`src/rtl/ahb_lite_wb_bridge.sv`:
```
// AHB-Lite slave to Wishbone classic master bridge with byte lanes, optional
// posted writes, a strobe timeout and two-cycle AHB error responses.
module ahb_lite_wb_bridge #(
  parameter int ADDR_WIDTH     = 32,
  parameter int DATA_WIDTH     = 32,
  parameter int POSTED_WRITES  = 1,
  parameter int TIMEOUT_CYCLES = 255
) (
  input  logic                      HCLK,
  input  logic                      HRESETn,
  input  logic                      HSEL,
  input  logic [ADDR_WIDTH-1:0]     HADDR,
  input  logic [1:0]                HTRANS,
  input  logic                      HWRITE,
  input  logic [2:0]                HSIZE,
  input  logic [2:0]                HBURST,
  input  logic [DATA_WIDTH-1:0]     HWDATA,
  input  logic                      HREADY,
  output logic                      HREADYOUT,
  output logic [DATA_WIDTH-1:0]     HRDATA,
  output logic                      HRESP,
  output logic                      wb_cyc,
  output logic                      wb_stb,
  output logic                      wb_we,
  output logic [ADDR_WIDTH-1:0]     wb_adr,
  output logic [DATA_WIDTH/8-1:0]   wb_sel,
  output logic [DATA_WIDTH-1:0]     wb_dat_w,
  input  logic [DATA_WIDTH-1:0]     wb_dat_r,
  input  logic                      wb_ack,
  input  logic                      wb_err,
  output logic                      posted_err_o,
  input  logic                      posted_err_clr_i
);

  localparam int SEL_W  = DATA_WIDTH / 8;
  localparam int LSB    = $clog2(SEL_W);
  localparam int TW_RAW = $clog2(TIMEOUT_CYCLES + 1);
  localparam int TW     = (TW_RAW < 8) ? 8 : ((TW_RAW > 16) ? 16 : TW_RAW);
  localparam logic [TW-1:0] TO_LIMIT = TW'(TIMEOUT_CYCLES);
  localparam bit POSTED = (POSTED_WRITES != 0);

  typedef enum logic [2:0] {IDLE, RD, WLAT, WR, ERR1, ERR2} state_t;

  state_t                  state, state_next;
  logic                    pend_valid, pend_write;
  logic [ADDR_WIDTH-1:0]   pend_addr;
  logic [2:0]              pend_size;
  logic [TW-1:0]           tmo_cnt;
  logic                    hold_cyc;
  logic                    accept, tmo, wb_fail, stb_phase;
  logic                    load_cur, pend_set, perr_set;
  logic [ADDR_WIDTH-1:0]   src_addr;
  logic [2:0]              src_size;
  logic                    src_write, src_err;
  logic                    unused_bits;

  function automatic logic [SEL_W-1:0] lane_sel(input logic [ADDR_WIDTH-1:0] a,
                                                input logic [2:0] s);
    int off, n;
    lane_sel = '0;
    off = int'(a[LSB-1:0]);
    n   = 1 << s;
    for (int i = 0; i < SEL_W; i++) lane_sel[i] = (i >= off) && (i < off + n);
  endfunction

  function automatic logic dec_err(input logic [ADDR_WIDTH-1:0] a, input logic [2:0] s);
    return (s > 3'(LSB)) || ((int'(a[LSB-1:0]) & ((1 << s) - 1)) != 0);
  endfunction

  function automatic state_t route(input logic err, input logic wr);
    return err ? ERR1 : (wr ? WLAT : RD);
  endfunction

  assign unused_bits = ^{HBURST, HTRANS[0]};
  assign accept      = HSEL & HTRANS[1] & HREADY;
  assign stb_phase   = (state == RD) || (state == WR);
  assign tmo         = (TIMEOUT_CYCLES != 0) && stb_phase && (tmo_cnt == TO_LIMIT);
  assign wb_fail     = wb_err || tmo;

  // A held transfer always takes precedence; it only exists while a posted write is in WR.
  assign src_addr  = pend_valid ? pend_addr  : HADDR;
  assign src_size  = pend_valid ? pend_size  : HSIZE;
  assign src_write = pend_valid ? pend_write : HWRITE;
  assign src_err   = dec_err(src_addr, src_size);

  always_ff @(posedge HCLK) begin
    if (!HRESETn) begin
      state        <= IDLE;
      pend_valid   <= 1'b0;
      pend_write   <= 1'b0;
      pend_addr    <= '0;
      pend_size    <= '0;
      tmo_cnt      <= '0;
      hold_cyc     <= 1'b0;
      HRDATA       <= '0;
      wb_adr       <= '0;
      wb_sel       <= '0;
      wb_dat_w     <= '0;
      posted_err_o <= 1'b0;
    end else begin
      state    <= state_next;
      hold_cyc <= (state == WR) && (state_next == WLAT);
      tmo_cnt  <= (stb_phase && !tmo && !wb_ack && !wb_err) ? tmo_cnt + 1'b1 : '0;
      if (pend_set) begin
        pend_valid <= 1'b1;
        pend_addr  <= HADDR;
        pend_size  <= HSIZE;
        pend_write <= HWRITE;
      end else if (load_cur) begin
        pend_valid <= 1'b0;
      end
      if (load_cur && !src_err) begin
        wb_adr <= {src_addr[ADDR_WIDTH-1:LSB], {LSB{1'b0}}};
        wb_sel <= lane_sel(src_addr, src_size);
      end
      if (state == WLAT) wb_dat_w <= HWDATA;
      if (state == RD && wb_ack && !wb_fail) HRDATA <= wb_dat_r;
      if (perr_set) posted_err_o <= 1'b1;
      else if (posted_err_clr_i) posted_err_o <= 1'b0;
    end
  end

  always_comb begin
    state_next = state;
    load_cur   = 1'b0;
    pend_set   = 1'b0;
    perr_set   = 1'b0;
    case (state)
      IDLE, ERR2: begin
        state_next = IDLE;
        if (accept) begin
          load_cur   = 1'b1;
          state_next = route(src_err, src_write);
        end
      end
      RD: begin
        if (wb_fail) state_next = ERR1;
        else if (wb_ack) state_next = IDLE;
      end
      WLAT: begin
        state_next = WR;
        pend_set   = POSTED && accept;
      end
      WR: begin
        if (!POSTED) begin
          if (wb_fail) state_next = ERR1;
          else if (wb_ack) state_next = IDLE;
        end else begin
          perr_set = wb_fail;
          if (wb_fail || wb_ack) begin
            if (pend_valid || accept) begin
              load_cur   = 1'b1;
              state_next = route(src_err, src_write);
            end else begin
              state_next = IDLE;
            end
          end else begin
            pend_set = accept;
          end
        end
      end
      ERR1:    state_next = ERR2;
      default: state_next = IDLE;
    endcase
  end

  always_comb begin
    HREADYOUT = 1'b1;
    HRESP     = 1'b0;
    wb_cyc    = 1'b0;
    wb_stb    = 1'b0;
    wb_we     = 1'b0;
    case (state)
      RD: begin
        HREADYOUT = 1'b0;
        wb_cyc    = !tmo;
        wb_stb    = !tmo;
      end
      WLAT: begin
        HREADYOUT = POSTED;
        wb_cyc    = hold_cyc;
      end
      WR: begin
        HREADYOUT = POSTED && !pend_valid;
        wb_cyc    = !tmo;
        wb_stb    = !tmo;
        wb_we     = 1'b1;
      end
      ERR1: begin
        HREADYOUT = 1'b0;
        HRESP     = 1'b1;
      end
      ERR2:    HRESP = 1'b1;
      default: HREADYOUT = 1'b1;
    endcase
  end

endmodule

```
`config.mk`:
```
export PLATFORM = asap7
export DESIGN_NAME = ahb_lite_wb_bridge
export DESIGN_NICKNAME = d
export VERILOG_FILES = /design/src/rtl/ahb_lite_wb_bridge.sv
export SDC_FILE = /design/constraint.sdc
export NUM_CORES = 1
export LEC_CHECK = 0
export BUFFER_PORTS_ARGS = -buffer_cell BUFx2_ASAP7_75t_R
export CORE_MARGIN = 1
export CORE_UTILIZATION = 43
export CORNER = TC
export DETAILED_ROUTE_END_ITERATION = 7
export GPL_TIMING_DRIVEN = 0
export HOLD_SLACK_MARGIN = 8.0
export PLACE_DENSITY = 0.79
export SETUP_SLACK_MARGIN = 2.0
export SLEW_MARGIN = 20
export SYNTH_ARGS = -nofsm -noshare
export SYNTH_HDL_FRONTEND = slang
export SYNTH_SLANG_ARGS = --single-unit
export TNS_END_PERCENT = 20
```
`constraint.sdc`:
```
# times in ps, capacitances in fF
create_clock -name HCLK -period 530 [get_ports HCLK]
set_input_delay 53 -clock HCLK [delete_from_list [all_inputs] [get_ports HCLK]]
set_output_delay 53 -clock HCLK [all_outputs]
set_load 5 [all_outputs]
```
`asap7_excerpts/config.mk`:
```
# Some lines of asap7/config.mk
# A value set with ?= is a default, which the design's own settings replace.
export DONT_USE_CELLS          = *x1p*_ASAP7* *xp*_ASAP7*
export DONT_USE_CELLS          += SDF* ICG*
export IO_PLACER_H             ?= M4
export IO_PLACER_V             ?= M5
export MIN_ROUTING_LAYER       ?= M2
export MIN_CLK_ROUTING_LAYER   ?= M4
export MAX_ROUTING_LAYER       ?= M7
```
`asap7_excerpts/tech.lef`:
```
# Some lines of asap7/lef/asap7_tech_1x_201209.lef
LAYER M2
  TYPE ROUTING ;
  DIRECTION HORIZONTAL ;
  WIDTH 0.018 ;
  PITCH 0.045 0.036 ;
END M2
LAYER M3
  TYPE ROUTING ;
  DIRECTION VERTICAL ;
  PITCH 0.036 ;
  WIDTH 0.018 ;
END M3
LAYER M4
  TYPE ROUTING ;
  DIRECTION HORIZONTAL ;
  PITCH 0.048 ;
  WIDTH 0.024 ;
END M4
LAYER M5
  TYPE ROUTING ;
  DIRECTION VERTICAL ;
  PITCH 0.048 ;
  WIDTH 0.024 ;
END M5
LAYER M6
  TYPE ROUTING ;
  DIRECTION HORIZONTAL ;
  PITCH 0.064 ;
  WIDTH 0.032 ;
END M6
LAYER M7
  TYPE ROUTING ;
  DIRECTION VERTICAL ;
  PITCH 0.064 ;
  WIDTH 0.032 ;
  TYPE ROUTING ;
  DIRECTION VERTICAL ;
END M7
# Some lines of asap7/lef/asap7sc7p5t_28_R_1x_220121a.lef
SITE asap7sc7p5t
  CLASS CORE ;
  SIZE 0.054 BY 0.270 ;
END asap7sc7p5t
```
`asap7_excerpts/setRC.tcl`:
```
# Some lines of asap7/setRC.tcl
# Resistance in kohm and capacitance in fF, per um of wire. Final timing uses extracted values instead.
set_layer_rc -layer M2 -resistance 4.62311E-02 -capacitance 1.84542E-01
set_layer_rc -layer M3 -resistance 3.63251E-02 -capacitance 1.53955E-01
set_layer_rc -layer M4 -resistance 2.03083E-02 -capacitance 1.89434E-01
set_layer_rc -layer M5 -resistance 1.93005E-02 -capacitance 1.71593E-01
set_layer_rc -layer M6 -resistance 1.18619E-02 -capacitance 1.76146E-01
set_layer_rc -layer M7 -resistance 1.25311E-02 -capacitance 1.47030E-01
set_wire_rc -signal -resistance 3.23151E-02 -capacitance 1.73323E-01
set_wire_rc -clock -resistance 5.13971E-02 -capacitance 1.44549E-01
```
`asap7_excerpts/cells.lib`:
```
/* Excerpt of the cell library that the flow read, with its values unchanged. It holds, for a
   selection of cell families, the type with the most total area after synthesis of run 1. Some
   cells of the worst setup path after synthesis of run 1 are included. Delay tables are given for
   some arcs of that path, cut to the rows and columns near its slews and loads. Of an arc's
   conditions, only those that set its delay on the path are kept. All files have the units and
   conditions of the first. Everything else is left out. */
/* asap7/lib/NLDM/asap7sc7p5t_AO_RVT_TT_nldm_211120.lib.gz */
library (asap7sc7p5t_AO_RVT_TT_nldm_211120) {
  delay_model : table_lookup;
  capacitive_load_unit (1,ff);
  leakage_power_unit : "1pW";
  time_unit : "1ps";
  voltage_unit : "1V";
  nom_temperature : 25;
  nom_voltage : 0.7;
  operating_conditions (PVT_0P7V_25C) {
    process : 1;
    temperature : 25;
    voltage : 0.7;
  }
  lu_table_template (delay_template_7x7_x1) {
    variable_1 : input_net_transition;
    variable_2 : total_output_net_capacitance;
  }
  cell (AO21x1_ASAP7_75t_R) {
    area : 0.08748;
    leakage_power () {
      value : 121.333;
    }
    pin (Y) {
      direction : output;
      function : "(A1 * A2) + (B)";
    }
    pin (A1) {
      direction : input;
      capacitance : 0.556025;
      rise_capacitance : 0.556025;
      fall_capacitance : 0.547479;
    }
    pin (A2) {
      direction : input;
      capacitance : 0.57002;
      rise_capacitance : 0.57002;
      fall_capacitance : 0.56961;
    }
    pin (B) {
      direction : input;
      capacitance : 0.570737;
      rise_capacitance : 0.56451;
      fall_capacitance : 0.570737;
    }
  }
  cell (AO32x2_ASAP7_75t_R) {
    area : 0.13122;
    pin (Y) {
      direction : output;
      function : "(A1 * A2 * A3) + (B1 * B2)";
      timing () {
        related_pin : "B2";
        timing_sense : positive_unate;
        timing_type : combinational;
        when : "(A1 * A2 * !A3 * B1)";
        cell_rise (delay_template_7x7_x1) {
          index_1 ("10, 20, 40");
          index_2 ("2.88, 5.76");
          values ( \
            "33.6138, 40.8822", \
            "35.8646, 43.13", \
            "40.4015, 47.6577" \
          );
        }
      }
    }
    pin (A1) {
      direction : input;
      capacitance : 0.508399;
      rise_capacitance : 0.503929;
      fall_capacitance : 0.508399;
    }
    pin (A2) {
      direction : input;
      capacitance : 0.416656;
      rise_capacitance : 0.416656;
      fall_capacitance : 0.413414;
    }
    pin (A3) {
      direction : input;
      capacitance : 0.463995;
      rise_capacitance : 0.463995;
      fall_capacitance : 0.460589;
    }
    pin (B1) {
      direction : input;
      capacitance : 0.444464;
      rise_capacitance : 0.444464;
      fall_capacitance : 0.444424;
    }
    pin (B2) {
      direction : input;
      capacitance : 0.401344;
      rise_capacitance : 0.401344;
      fall_capacitance : 0.396223;
    }
  }
}
/* asap7/lib/NLDM/asap7sc7p5t_INVBUF_RVT_TT_nldm_220122.lib.gz */
library (asap7sc7p5t_INVBUF_RVT_TT_nldm_211120) {
  lu_table_template (delay_template_7x7_x1) {
    variable_1 : input_net_transition;
    variable_2 : total_output_net_capacitance;
  }
  cell (BUFx2_ASAP7_75t_R) {
    area : 0.0729;
    pin (Y) {
      direction : output;
      function : "A";
      timing () {
        related_pin : "A";
        timing_sense : positive_unate;
        timing_type : combinational;
        cell_rise (delay_template_7x7_x1) {
          index_1 ("10, 20, 40");
          index_2 ("1.44, 2.88, 5.76");
          values ( \
            "18.9382, 22.2233, 28.3809", \
            "22.2077, 25.515, 31.5351", \
            "27.6291, 31.04, 37.1229" \
          );
        }
      }
    }
    pin (A) {
      direction : input;
      capacitance : 0.534279;
      rise_capacitance : 0.534279;
      fall_capacitance : 0.53423;
    }
  }
  cell (INVx1_ASAP7_75t_R) {
    area : 0.04374;
    leakage_power () {
      value : 51.1588;
    }
    pin (Y) {
      direction : output;
      function : "!A";
    }
    pin (A) {
      direction : input;
      capacitance : 0.619928;
      rise_capacitance : 0.619928;
      fall_capacitance : 0.619647;
    }
  }
}
/* asap7/lib/NLDM/asap7sc7p5t_OA_RVT_TT_nldm_211120.lib.gz */
library (asap7sc7p5t_OA_RVT_TT_nldm_211120) {
  cell (OA211x2_ASAP7_75t_R) {
    area : 0.11664;
    leakage_power () {
      value : 158.446;
    }
    pin (Y) {
      direction : output;
      function : "(A1 * B * C) + (A2 * B * C)";
    }
    pin (A1) {
      direction : input;
      capacitance : 0.488092;
      rise_capacitance : 0.483123;
      fall_capacitance : 0.488092;
    }
    pin (A2) {
      direction : input;
      capacitance : 0.516908;
      rise_capacitance : 0.516651;
      fall_capacitance : 0.516908;
    }
    pin (B) {
      direction : input;
      capacitance : 0.393812;
      rise_capacitance : 0.393812;
      fall_capacitance : 0.387549;
    }
    pin (C) {
      direction : input;
      capacitance : 0.404454;
      rise_capacitance : 0.404454;
      fall_capacitance : 0.395856;
    }
  }
}
/* asap7/lib/NLDM/asap7sc7p5t_SEQ_RVT_TT_nldm_220123.lib */
library (asap7sc7p5t_SEQ_RVT_TT_nldm_220123) {
  lu_table_template (delay_template_7x7) {
    variable_1 : input_net_transition;
    variable_2 : total_output_net_capacitance;
  }
  cell (DFFHQNx1_ASAP7_75t_R) {
    area : 0.2916;
    leakage_power () {
      value : 229.737;
    }
    pin (QN) {
      direction : output;
      function : "IQN";
      timing () {
        related_pin : "CLK";
        timing_sense : non_unate;
        timing_type : rising_edge;
        cell_fall (delay_template_7x7) {
          index_1 ("5, 10, 20");
          index_2 ("2.88, 5.76, 11.52");
          values ( \
            "58.9449, 71.3712, 92.0028", \
            "60.6831, 73.1098, 93.7363", \
            "63.9543, 76.3841, 97.0178" \
          );
        }
      }
    }
    pin (CLK) {
      direction : input;
      capacitance : 0.474736;
      rise_capacitance : 0.474467;
      fall_capacitance : 0.474736;
    }
    pin (D) {
      direction : input;
      capacitance : 0.558822;
      rise_capacitance : 0.558822;
      fall_capacitance : 0.555706;
    }
    ff (IQN,IQNN) {
      clocked_on : "CLK";
      next_state : "!D";
    }
  }
}
/* asap7/lib/NLDM/asap7sc7p5t_SIMPLE_RVT_TT_nldm_211120.lib.gz */
library (asap7sc7p5t_SIMPLE_RVT_TT_nldm_211120) {
  lu_table_template (delay_template_7x7_x1) {
    variable_1 : input_net_transition;
    variable_2 : total_output_net_capacitance;
  }
  cell (AND4x1_ASAP7_75t_R) {
    area : 0.10206;
    pin (Y) {
      direction : output;
      function : "(A * B * C * D)";
      timing () {
        related_pin : "C";
        timing_sense : positive_unate;
        timing_type : combinational;
        cell_rise (delay_template_7x7_x1) {
          index_1 ("20, 40");
          index_2 ("0.72, 1.44");
          values ( \
            "31.9729, 36.1195", \
            "35.315, 39.5005" \
          );
        }
      }
    }
    pin (A) {
      direction : input;
      capacitance : 0.59462;
      rise_capacitance : 0.593463;
      fall_capacitance : 0.59462;
    }
    pin (B) {
      direction : input;
      capacitance : 0.552521;
      rise_capacitance : 0.552521;
      fall_capacitance : 0.541169;
    }
    pin (C) {
      direction : input;
      capacitance : 0.549304;
      rise_capacitance : 0.549304;
      fall_capacitance : 0.53609;
    }
    pin (D) {
      direction : input;
      capacitance : 0.567779;
      rise_capacitance : 0.567779;
      fall_capacitance : 0.554802;
    }
  }
  cell (NAND3x1_ASAP7_75t_R) {
    area : 0.16038;
    pin (Y) {
      direction : output;
      function : "(!A) + (!B) + (!C)";
      timing () {
        related_pin : "C";
        timing_sense : negative_unate;
        timing_type : combinational;
        cell_rise (delay_template_7x7_x1) {
          index_1 ("10, 20, 40, 80");
          index_2 ("1.44, 2.88");
          values ( \
            "19.0814, 24.9986", \
            "22.6392, 28.6298", \
            "30.1082, 36.1532", \
            "41.532, 49.5741" \
          );
        }
      }
    }
    pin (A) {
      direction : input;
      capacitance : 1.29358;
      rise_capacitance : 1.29249;
      fall_capacitance : 1.29358;
    }
    pin (B) {
      direction : input;
      capacitance : 1.26033;
      rise_capacitance : 1.26033;
      fall_capacitance : 1.20717;
    }
    pin (C) {
      direction : input;
      capacitance : 1.208;
      rise_capacitance : 1.208;
      fall_capacitance : 1.14982;
    }
  }
  cell (OR4x1_ASAP7_75t_R) {
    area : 0.10206;
    pin (Y) {
      direction : output;
      function : "(A) + (B) + (C) + (D)";
      timing () {
        related_pin : "A";
        timing_sense : positive_unate;
        timing_type : combinational;
        cell_fall (delay_template_7x7_x1) {
          index_1 ("20, 40");
          index_2 ("1.44, 2.88, 5.76");
          values ( \
            "38.9533, 45.5377, 56.5837", \
            "44.657, 51.1899, 62.2446" \
          );
        }
      }
    }
    pin (A) {
      direction : input;
      capacitance : 0.596175;
      rise_capacitance : 0.596175;
      fall_capacitance : 0.592498;
    }
    pin (B) {
      direction : input;
      capacitance : 0.551855;
      rise_capacitance : 0.541074;
      fall_capacitance : 0.551855;
    }
    pin (C) {
      direction : input;
      capacitance : 0.547777;
      rise_capacitance : 0.537029;
      fall_capacitance : 0.547777;
    }
    pin (D) {
      direction : input;
      capacitance : 0.567232;
      rise_capacitance : 0.554792;
      fall_capacitance : 0.567232;
    }
  }
  cell (OR5x1_ASAP7_75t_R) {
    area : 0.11664;
    pin (Y) {
      direction : output;
      function : "(A) + (B) + (C) + (D) + (E)";
      timing () {
        related_pin : "D";
        timing_sense : positive_unate;
        timing_type : combinational;
        cell_fall (delay_template_7x7_x1) {
          index_1 ("10, 20, 40");
          index_2 ("1.44, 2.88, 5.76");
          values ( \
            "50.3696, 57.6235, 69.4994", \
            "52.3726, 59.6515, 71.5095", \
            "55.9351, 63.1926, 75.0521" \
          );
        }
      }
    }
    pin (A) {
      direction : input;
      capacitance : 0.516661;
      rise_capacitance : 0.516661;
      fall_capacitance : 0.515297;
    }
    pin (B) {
      direction : input;
      capacitance : 0.469667;
      rise_capacitance : 0.458156;
      fall_capacitance : 0.469667;
    }
    pin (C) {
      direction : input;
      capacitance : 0.468006;
      rise_capacitance : 0.456165;
      fall_capacitance : 0.468006;
    }
    pin (D) {
      direction : input;
      capacitance : 0.468636;
      rise_capacitance : 0.457041;
      fall_capacitance : 0.468636;
    }
    pin (E) {
      direction : input;
      capacitance : 0.505944;
      rise_capacitance : 0.493509;
      fall_capacitance : 0.505944;
    }
  }
}
```
# The excerpt's cells in the synthesized netlist of run 1
# synth_cells_by_type
lib_cell	n	area_um2
DFFHQNx1	148	43.157
OA211x2	103	12.014
AO21x1	82	7.173
INVx1	108	4.724
BUFx2	51	3.718
AND4x1	32	3.266
NAND3x1	4	0.642
AO32x2	1	0.131
OR5x1	1	0.117
OR4x1	1	0.102
other types (20)	240	22.526
total	771	97.569

# Worst setup path after synthesis of run 1, arc by arc
# Ideal clock, no wire load.
# synth_launch
path_kind	flip-flop to flip-flop
launch_clock_arrival_ps	0.0
# synth_arcs
lib_cell	arc	edge_in_out	input_slew_ps	fanout	load_fF	cell_delay_ps	out_arrival_ps
DFFHQNx1	CLK -> QN	rise -> fall	0.0	5	3.67	60.6	60.6
OR4x1	A -> Y	fall -> fall	40.0	6	3.63	54.0	114.7
OR5x1	D -> Y	fall -> fall	33.7	4	3.21	63.4	178.1
NAND3x1	C -> Y	fall -> rise	33.7	3	1.56	28.3	206.3
AO32x2	B2 -> Y	rise -> rise	30.6	4	2.90	38.3	244.7
BUFx2	A -> Y	rise -> rise	22.1	10	5.49	31.5	276.2
AND4x1	C -> Y	rise -> rise	27.9	1	0.57	32.4	308.6
AO21x2	B -> Y	rise -> rise	13.6	1	0.56	16.6	325.2
# synth_capture
arrival_ps	325.2
required_ps	513.0
setup_slack_ps	187.8

==> out/qor.csv, run 1 <==
stage;metric;value;unit
routing;DRC;0;
power_and_ir_drop;clock power share;0.451;
sta;setup TNS;0;ps
sta;Final Cycle Share;0.725;
power_and_ir_drop;Sw Pwr;201;uW
logic_synthesis;Yosys warnings;1;
worst_hold_path;Hold WC Path Type;in2reg;
floorplan;Initial Util;0.438;
power_and_ir_drop;sequential share of power;0.444;
power_and_ir_drop;VDD IR max;2.21;mV
sta;Setup Skew;5.70;ps
sta;highest clock rate;2600;MHz
sta;pins over their slew limit;0;
job;Max Cap Viol;0;
grt;first-pass GRT wire length;3590;um
logic_synthesis;cells after synthesis;771;
clocking;worst skew pair latency;85;ps
place;routability congestion estimate;0.548;
logic_synthesis;FF+latch count, synth;148;
clocking;maximum root-to-sink buffer count;2;
grt;Overflow after GRT;0;
power_and_ir_drop;Lkg Pwr;0.134;uW
sta;setup violators final;0;
clocking;CTS Sinks;148;
setup_path;worst-path fanout max;10;
clocking;H-tree Lvls;4;
power_and_ir_drop;Int Power;564;uW
place;HPWL after detailed placement;1730;um
logic_synthesis;Mapped Area;97.6;sq um
routing;TritonRoute pass-1 iters;4;
floorplan;Die Height;17.1;um
final_layout;nets@finish;1183;
sta;Worst Tran Pin Value;60.9;ps
setup_path;CP arrival;331;ps
routing;Routed WL per cell;1.96;um
floorplan;Die Area;291;sq um
place;Port Buffers;210;
sta;Slew HR;0.810;
final_layout;ANT cells;0;
setup_path;Critical Path Start Type;register;
grt;vias in the first global route;7589;
setup_path;Critical Path End Type;primary output;
final_layout;cell area after layout;128;sq um
grt;All-Layer GR Usage;0.0971;
setup_path;Worst Setup Path Type;reg2out;
grt;largest net degree at the start of global routing;17;
clocking;Inserted Clock Buffers;17;
final_layout;Layout area overhead;31.2;%
power_and_ir_drop;Pwr Total;765;uW
floorplan;number of I/O pins;218;
floorplan;Cell Rows;55;
clocking;Root Buffer;BUFx4;
routing;Vias;7853;
clocking;Clock transition at path regs;16;ps
power_and_ir_drop;Comb pwr share;0.104;
routing;Post-Route WL;2340;um
sta;RSZ-0062 raised after global routing;false;
sta;Fin. Hold Viols;0;
logic_synthesis;sequential fraction of the synthesis area;0.442;
place;Placed Area;116;sq um
sta;min Tclk post-route;384;ps
routing;antenna-violating nets left;0;
routing;number of DRC markers in iteration 0;160;
power_and_ir_drop;Pwr per Cell Area;5980;nW/um^2
power_and_ir_drop;Sw Share;0.262;
floorplan;Die W;17.1;um
routing;M2 WL;898;um
clocking;CTS tree;built;
setup_path;required time of the critical path;477;ps
routing;DR WL M3;1100;um
final_layout;share of cells above drive strength 1;0.546;
logic_synthesis;post-synth cell types;30;
floorplan;core area;223;sq um
logic_synthesis;Syn Area/Cell;0.127;sq um
outcome;run status;complete, no violations;
routing;routed wl M4;226;um
routing;Vias/cell;6.58;
[power groups by stage]
stage | sequential, uW | clock, uW | combinational (uW)
5_1_grt | 340 | 359 | 83.2
3_5_place_dp | 352 | 0 | 70.8
3_3_place_gp | 352 | 0 | 70.4
4_1_cts | 340 | 348 | 79.6
2_1_floorplan | 352 | 0 | 44.8
6_report | 340 | 345 | 79.8
[kinds of logic after synthesis]
logic type	synth area share
AOI/OAI and AO/OA	0.246
DFF	0.442
xor gates and xnor gates	0.00329
other	0.000448
and+or+nand+nor	0.206
buffers and inverters	0.102
[final cells by class]
type                            count  area (sq um)
Fill cell                        1136          94.9
Multi-Input combinational cell    450          44.4
Sequential cell                   148          43.2
Timing Repair Buffer              280          20.4
Buffer                             64          5.26
Inverter                          108          4.72
Clock buffer                       19          4.24
Tap cell                          110          3.21
Clock inverter                     13          2.55
Tie cell                            2        0.0875
[synthesized netlist by cell type]
| library cell | instances | area share |
|---|---|---|
| OR5x1 | 1 | 0.0012 |
| BUFx2 | 51 | 0.038 |
| AO21x1 | 82 | 0.074 |
| OR4x1 | 1 | 0.0010 |
| NOR2x1 | 34 | 0.030 |
| OR3x1 | 8 | 0.0072 |
| XOR2x2 | 2 | 0.0033 |
| OA21x2 | 9 | 0.0094 |
| TIELOx1 | 1 | 0.00045 |
| AOI21x1 | 4 | 0.0048 |
| BUFx6f | 7 | 0.010 |
| AO21x2 | 20 | 0.021 |
| NAND2x1 | 47 | 0.042 |
| AO32x2 | 1 | 0.0013 |
| DFFHQNx1 | 148 | 0.44 |
| OAI21x1 | 1 | 0.0012 |
| OR2x2 | 36 | 0.032 |
| AOI22x1 | 1 | 0.0015 |
| AO22x1 | 3 | 0.0040 |
| INVx1 | 108 | 0.048 |
| AO32x1 | 2 | 0.0024 |
| AOI211x1 | 1 | 0.0018 |
| AND2x2 | 44 | 0.039 |
| AND3x1 | 12 | 0.011 |
| NAND2x2 | 1 | 0.0015 |
| OA211x2 | 103 | 0.12 |
| NAND3x1 | 4 | 0.0066 |
| OAI22x1 | 1 | 0.0015 |
| BUFx3 | 6 | 0.0054 |
| AND4x1 | 32 | 0.033 |
[metrics by stage]
stage	util	hold WS [ps]	std cells	setup slack (ps)
finish	0.574	14.3	1194	146
floorplan	-	56.6	772	188
global placement	0.521	65.2	1092	162
global route	0.574	9.91	1194	127
CTS	0.574	8.29	1193	142
detailed placement	0.521	63.8	1092	159
[registers in the layout (all words and copies together) (netlist names)]
name          flops
wb_adr           30
pend_write        1
state             3
wb_dat_w         32
tmo_cnt           8
HRDATA           32
posted_err_o      1
hold_cyc          1
wb_sel            4
pend_size         3
pend_addr        32
pend_valid        1
[metal layers]
layer | track usage | vias to the layer above | part of all wire
M1 | - | 3185 | -
M2 | 0.218 | 4026 | 0.38
M3 | 0.191 | 495 | 0.47
M4 | 0.0308 | 147 | 0.096
M5 | 0.0353 | 0 | 0.051
M6 | 0 | 0 | 0
M7 | 0 | - | 0
[worst max-delay path: stages, from the launching register on]
cell and delay, ps:
DFFHQNx1 53, BUFx2 35, INVx1 17, AND3x1 47, BUFx2 42, AO21x1 24, BUFx2 27
[timing repair]
item                                    CTS  global route
gates resized for setup                   0             0
setup buffers                             0             0
endpoints found under the setup margin    0             0
hold buffers                             69             1
endpoints found under the hold margin    69             1
[worst paths after layout]
path              start             to  slack [ps]  depth (start not counted)
max            state[1]         wb_cyc         146                          6
min              wb_ack       hold_cyc          14                          4
max reg2reg  tmo_cnt[0]  pend_addr[30]         155                          8
min reg2reg   wb_sel[0]      wb_sel[0]          65                          1
[cell usage in the layout (no fill, tap or decap), types with 20 or more instances in the layout]
cell	count
OA211x2	103
OR2x2	36
AO21x1	82
INVx1	108
AO21x2	20
AND4x1	32
NAND2x1	47
AND2x2	44
DFFHQNx1	148
BUFx2	331
NOR2x1	34
Power figures use the tool's default switching activity.
==> inputs of run 2 (changes only) <==
PLACE_DENSITY = 0.81   (was 0.79)
clock period = 345 ps   (was 530 ps; I/O delays follow)
==> run 2 against run 1 <==
  * Count of clock-buffer cells in the layout increased by 8
  * Routed wire length increased by 7.8%
  * Worst hold slack got worse by 0.38 ps
==> out/qor.csv, run 2 (synthesis results as in run 1) <==
stage;metric;value;unit;change
routing;TritonRoute pass-1 iters;4;;unchanged
power_and_ir_drop;Lkg Pwr;0.146;uW;was 0.134 uW
job;Max Cap Viol;0;;unchanged
sta;RSZ-0062 raised after global routing;true;;was false
setup_path;Worst Setup Path Type;reg2reg;;was reg2out
clocking;Clock transition at path regs;16;ps;about the same
power_and_ir_drop;sequential share of power;0.413;;was 0.444
floorplan;Die Height;17.1;um;unchanged
power_and_ir_drop;Sw Share;0.221;;was 0.262
power_and_ir_drop;Pwr Total;1270;uW;was 765 uW
clocking;Inserted Clock Buffers;17;;unchanged
sta;pins over their slew limit;0;;unchanged
final_layout;fillcell total;1048;;was 1,136
routing;Vias/cell;6.54;;was 6.58
routing;antenna-violating nets left;0;;unchanged
power_and_ir_drop;Pwr per Cell Area;9270;nW/um^2;was 5980 nW/um^2
power_and_ir_drop;Int Power;987;uW;was 564 uW
place;Placed Area;116;sq um;unchanged
setup_path;Critical Path End Type;register;;was primary output
floorplan;Die W;17.1;um;unchanged
sta;Setup Skew;5.39;ps;was 5.70 ps
grt;All-Layer GR Usage;0.105;;was 0.0971
sta;Worst Tran Pin Value;61.2;ps;was 60.9 ps
clocking;worst skew pair latency;84;ps;was 85 ps
setup_path;RR Endpoint;wb_adr[14];;was pend_addr[30]
final_layout;share of cells above drive strength 1;0.590;;was 0.546
setup_path;worst r2r src;tmo_cnt[0];;unchanged
sta;Final Cycle Share;0.972;;
sta;setup TNS;0;ps;unchanged
final_layout;nets@finish;1293;;was 1,183
sta;min Tclk post-route;335;ps;
setup_path;required time of the critical path;423;ps;was 477 ps
clocking;CTS Sinks;148;;unchanged
place;HPWL after detailed placement;1750;um;was 1730 um
setup_path;worst-path fanout max;10;;unchanged
final_layout;commonest non-fill, non-tap cell in the layout;BUFx2;;unchanged
final_layout;Layout area overhead;40.1;%;was 31.2%
setup_path;critical path endpoint;wb_adr[14];;was wb_cyc
power_and_ir_drop;Comb pwr share;0.113;;was 0.104
routing;Vias;8529;;was 7,853
sta;highest clock rate;2980;MHz;
place;pre-CTS setup slack;-23.5;ps;was 159 ps
setup_path;worst r2r path cells;8;;unchanged
floorplan;Cell Rows;55;;unchanged
sta;Setup WS post-layout;9.77;ps;was 146 ps
setup_path;Crit path top cell by count;BUFx6f;;was BUFx2
worst_hold_path;Hold WC Path Type;in2reg;;unchanged
sta;Fin. Hold Viols;0;;unchanged
sta;setup violators final;0;;unchanged
setup_path;Critical Path Source;tmo_cnt[0];;was state[1]
outcome;run status;complete, no violations;;unchanged
floorplan;Die Area;291;sq um;unchanged
routing;DRC;0;;unchanged
power_and_ir_drop;clock power share;0.473;;was 0.451
clocking;Root Buffer;BUFx4;;unchanged
grt;Overflow after GRT;0;;unchanged
final_layout;Top Registers;HRDATA: 32 flops, pend_addr: 32 flops, wb_dat_w: 32 flops;;unchanged
power_and_ir_drop;Sw Pwr;281;uW;was 201 uW
worst_hold_path;Hold Crit Start;HRESETn;;was wb_ack
final_layout;most frequent cells in the layout;BUFx2 (431), DFFHQNx1 (148), INVx1 (107);;was BUFx2 (331), DFFHQNx1 (148), INVx1 (108)
grt;first-pass GRT wire length;3900;um;was 3590 um
floorplan;Initial Util;0.438;;unchanged
routing;Routed WL per cell;1.94;um;was 1.96 um
sta;Slew HR;0.809;;was 0.810
setup_path;crit-path cells;OR4x1, OR5x1, NAND3x1, AO32x2, BUFx6f, NAND2x2, BUFx6f, AO21x2;;was BUFx2, INVx1, AND3x1, BUFx2, AO21x1, BUFx2
place;Port Buffers;210;;unchanged
power_and_ir_drop;VDD IR max;3.69;mV;was 2.21 mV
routing;Post-Route WL;2530;um;was 2340 um
routing;number of DRC markers in iteration 0;158;;was 160
clocking;CTS tree;built;;unchanged
setup_path;Crit-path slowest cell;OR5x1;;was DFFHQNx1
grt;largest net degree at the start of global routing;17;;unchanged
final_layout;cell area after layout;137;sq um;was 128 sq um
clocking;H-tree Lvls;4;;unchanged
final_layout;ANT cells;0;;unchanged
setup_path;Slowest Stage Delay on Critical Path;60;ps;was 53 ps
grt;vias in the first global route;8143;;was 7,589
floorplan;number of I/O pins;218;;unchanged
setup_path;CP arrival;413;ps;was 331 ps
clocking;maximum root-to-sink buffer count;2;;unchanged
floorplan;core area;223;sq um;unchanged
sta;WHS;13.9;ps;was 14.3 ps
setup_path;r2r setup slk;10;ps;was 155 ps
place;routability congestion estimate;0.543;;was 0.548
setup_path;Critical Path Start Type;register;;unchanged
-- run 2: repair_timing --
action | 4_1_cts | 5_1_grt
hold endpoints to repair | 135 | 0
hold buffers | 175 | 0
pin swaps | 3 | 12
endpoints found under the setup margin | 88 | 69
gates resized for setup | 8 | 10
cloned | 0 | 0
setup buffers | 4 | 1
-- run 2: metrics by stage --
step                      utilization  cells
after floorplan                     -    772
after global placement          0.521   1092
after detailed placement        0.521   1092
after CTS                       0.611   1303
after global routing            0.613   1304
final                           0.613   1304
-- run 2: power by group through the flow --
stage / Combinational, uW / Clock, uW / Sequential (uW)
after CTS: 142 / 605 / 524
after floorplan: 68.8 / 0 / 540
final: 144 / 600 / 524
after global placement: 108 / 0 / 541
after global routing: 149 / 618 / 523
after detailed placement: 108 / 0 / 541
-- run 2: worst min path at each step --
stage                   endpoint  slack [ps]  cells after the start
global placement       wb_sel[0]          59                      1
finish                 wb_sel[0]          14                      4
CTS                   HRDATA[27]          11                      4
detailed placement     wb_sel[0]          60                      1
floorplan           posted_err_o          46                      2
global route          HRDATA[27]           9                      4
-- run 2: layout make-up --
type,count,area (sq um),share of cell area
plain buffers,64,5.79,0.0423
clock buffers,27,6.27,0.0459
clock inverters,5,0.423,0.00309
inverters,108,4.75,0.0348
multi-input cells,450,44.5,0.326
flip-flops and latches,148,43.2,0.316
well taps,110,3.21,0.0235
tie cells,2,0.0875,0.000640
repair buffers,390,28.5,0.209
-- run 2: routing by layer --
| metal | track usage | routed length (um) | up-vias |
|---|---|---|---|
| M1 | - | - | 3405 |
| M2 | 0.223 | 897 | 4412 |
| M3 | 0.215 | 1220 | 556 |
| M4 | 0.0315 | 266 | 156 |
| M5 | 0.0417 | 144 | 0 |
| M6 | 0 | 0 | 0 |
| M7 | 0 | 0 | - |
-- run 2: critical path, delay by kind of cell, from the launching register on --
family	cells	cell delay, ps
AOI/OAI and AO/OA	2	66
DFF	1	55
and+or+nand+nor	4	152
buffers and inverters	2	52
==> inputs of run 3 (changes only) <==
GPL_TIMING_DRIVEN = not set   (was 0)
REMOVE_ABC_BUFFERS = 1   (was not set)
==> run 3 against run 2 <==
  * Combinational power fell by 3%
  * Worst setup slack improved by 1.6 ps
  * Non-clock buffer count is 33 lower
  * Critical path depth shrank 2
  * Worst hold slack better by 0.083 ps
  * Via count fell by 3.1%
  * Clock skew is 0.42 ps higher
  * Critical endpoint is now wb_cyc
==> out/qor.csv, run 3 (synthesis results as in run 1) <==
stage;metric;value;unit;change
outcome;run status;complete, no violations;;unchanged
sta;WHS;14.0;ps;was 13.9 ps
clocking;CTS Sinks;148;;unchanged
setup_path;r2r setup slk;21;ps;was 10 ps
setup_path;worst r2r src;tmo_cnt[3];;was tmo_cnt[0]
place;Placed Area;114;sq um;was 116 sq um
clocking;CTS tree;built;;unchanged
routing;Post-Route WL;2300;um;was 2530 um
sta;highest clock rate;3000;MHz;was 2980 MHz
sta;Worst Tran Pin Value;217;ps;was 61.2 ps
grt;first-pass GRT wire length;3650;um;was 3900 um
place;Port Buffers;211;;was 210
floorplan;Die Area;291;sq um;unchanged
setup_path;RR Endpoint;wb_adr[20];;was wb_adr[14]
clocking;Root Buffer;BUFx4;;unchanged
final_layout;commonest non-fill, non-tap cell in the layout;BUFx2;;unchanged
sta;min Tclk post-route;334;ps;was 335 ps
final_layout;ANT cells;0;;unchanged
worst_hold_path;Hold WC Path Type;in2reg;;unchanged
worst_hold_path;hold depth;4;;unchanged
routing;number of DRC markers in iteration 0;202;;was 158
final_layout;Final Core Density;0.603;;was 0.613
clocking;Clock transition at path regs;20;ps;was 16 ps
routing;DRC;0;;unchanged
final_layout;nets@finish;1260;;was 1,293
routing;antenna-violating nets left;0;;unchanged
final_layout;fin cells;1271;;was 1,304
power_and_ir_drop;Pwr per Cell Area;9200;nW/um^2;was 9270 nW/um^2
clocking;H-tree Lvls;4;;unchanged
routing;Vias;8265;;was 8,529
power_and_ir_drop;VDD IR max;4.61;mV;was 3.69 mV
grt;All-Layer GR Usage;0.0951;;was 0.105
sta;pins over their slew limit;0;;unchanged
floorplan;Cell Rows;55;;unchanged
place;HPWL after detailed placement;1470;um;was 1750 um
setup_path;required time of the critical path;311;ps;was 423 ps
floorplan;Initial Util;0.438;;unchanged
clocking;Inserted Clock Buffers;17;;unchanged
routing;TritonRoute pass-1 iters;4;;unchanged
final_layout;Top Registers;HRDATA: 32 flops, pend_addr: 32 flops, wb_dat_w: 32 flops;;unchanged
setup_path;worst-path fanout max;2;;was 10
setup_path;Critical Path Start Type;register;;unchanged
routing;Routed WL per cell;1.81;um;was 1.94 um
sta;Fin. Hold Viols;0;;unchanged
grt;vias in the first global route;7931;;was 8,143
sta;Final Cycle Share;0.967;;was 0.972
final_layout;share of cells above drive strength 1;0.579;;was 0.590
clocking;maximum root-to-sink buffer count;2;;unchanged
floorplan;Die W;17.1;um;unchanged
grt;Overflow after GRT;0;;unchanged
final_layout;most frequent cells in the layout;BUFx2 (384), DFFHQNx1 (147), INVx1 (107);;was BUFx2 (431), DFFHQNx1 (148), INVx1 (107)
setup_path;CP arrival;299;ps;was 413 ps
place;routability congestion estimate;0.515;;was 0.543
sta;setup TNS;0;ps;unchanged
setup_path;worst r2r path cells;7;;was 8
grt;largest net degree at the start of global routing;62;;was 17
sta;Setup Skew;5.81;ps;was 5.39 ps
final_layout;cell area after layout;134;sq um;was 137 sq um
power_and_ir_drop;Lkg Pwr;0.141;uW;was 0.146 uW
floorplan;Die Height;17.1;um;unchanged
job;Max Cap Viol;0;;unchanged
final_layout;Layout area overhead;37.7;%;was 40.1%
sta;RSZ-0062 raised after global routing;true;;unchanged
sta;Slew HR;0.321;;was 0.809
sta;setup violators final;0;;unchanged
floorplan;number of I/O pins;218;;unchanged
setup_path;Critical Path End Type;primary output;;was register
routing;Vias/cell;6.50;;was 6.54
worst_hold_path;Hold Crit Start;wb_dat_r[19];;was HRESETn
place;placed cell count;1061;;was 1,092
clocking;worst skew pair latency;83;ps;was 84 ps
setup_path;Worst Setup Path Type;reg2out;;was reg2reg
floorplan;core area;223;sq um;unchanged
worst_hold_path;WHS Endpoint;HRDATA[19];;was wb_sel[0]
[run 3: worst max path at each step]
stage                endpoint  startpoint  depth (start not counted)  slack, ps
floorplan           wb_sel[2]  pend_valid                          6       -375
global placement    wb_adr[2]  pend_valid                          8         16
detailed placement  wb_adr[2]  pend_valid                          8         14
CTS                    wb_cyc  tmo_cnt[0]                          6          2
global route           wb_cyc  tmo_cnt[2]                          6         -3
finish                 wb_cyc  tmo_cnt[3]                          6         11
[run 3: through the flow]
step / power [uW] / setup WS, ps
2_1_floorplan: 596 / -375
3_5_place_dp: 645 / 13.6
6_report: 1240 / 11.4
4_1_cts: 1240 / 2.18
3_3_place_gp: 645 / 15.6
5_1_grt: 1260 / -3.02
[run 3: metal layers]
layer / global-route usage / wire length (um)
M5: 0.0241 / 80
M7: 0 / 0
M4: 0.0337 / 266
M6: 0 / 0
M3: 0.186 / 1080
M2: 0.220 / 867
[run 3: repair_timing]
action	4_1_cts	5_1_grt
hold buffers	175	0
pin swaps	2	2
setup buffers	2	1
endpoints found under the hold margin	133	0
resized for setup	1	1
endpoints found under the setup margin	1	23
[run 3: critical path: stages (launching register included)]
cell	delay (ps)
DFFHQNx1	54
OR4x1	43
BUFx3	21
OR2x2	24
OA21x2	26
AO21x1	23
BUFx3	24
[run 3: final cells by class]
type / instances / area [sq um]
inverter: 108 / 4.74
multi-input combinational: 450 / 44.4
clock inverter: 10 / 1.94
sequential: 148 / 43.2
fill: 1013 / 88.6
tap: 110 / 3.21
clock buffer: 22 / 5.23
tie: 2 / 0.0875
timing repair buffer: 421 / 31.6
[run 3: where the power goes]
part           internal (uW)  total [uW]  switching (uW)
registers                520         523            2.63
logic                   72.9         139            66.3
clock network            342         574             232
total                    935        1240             301
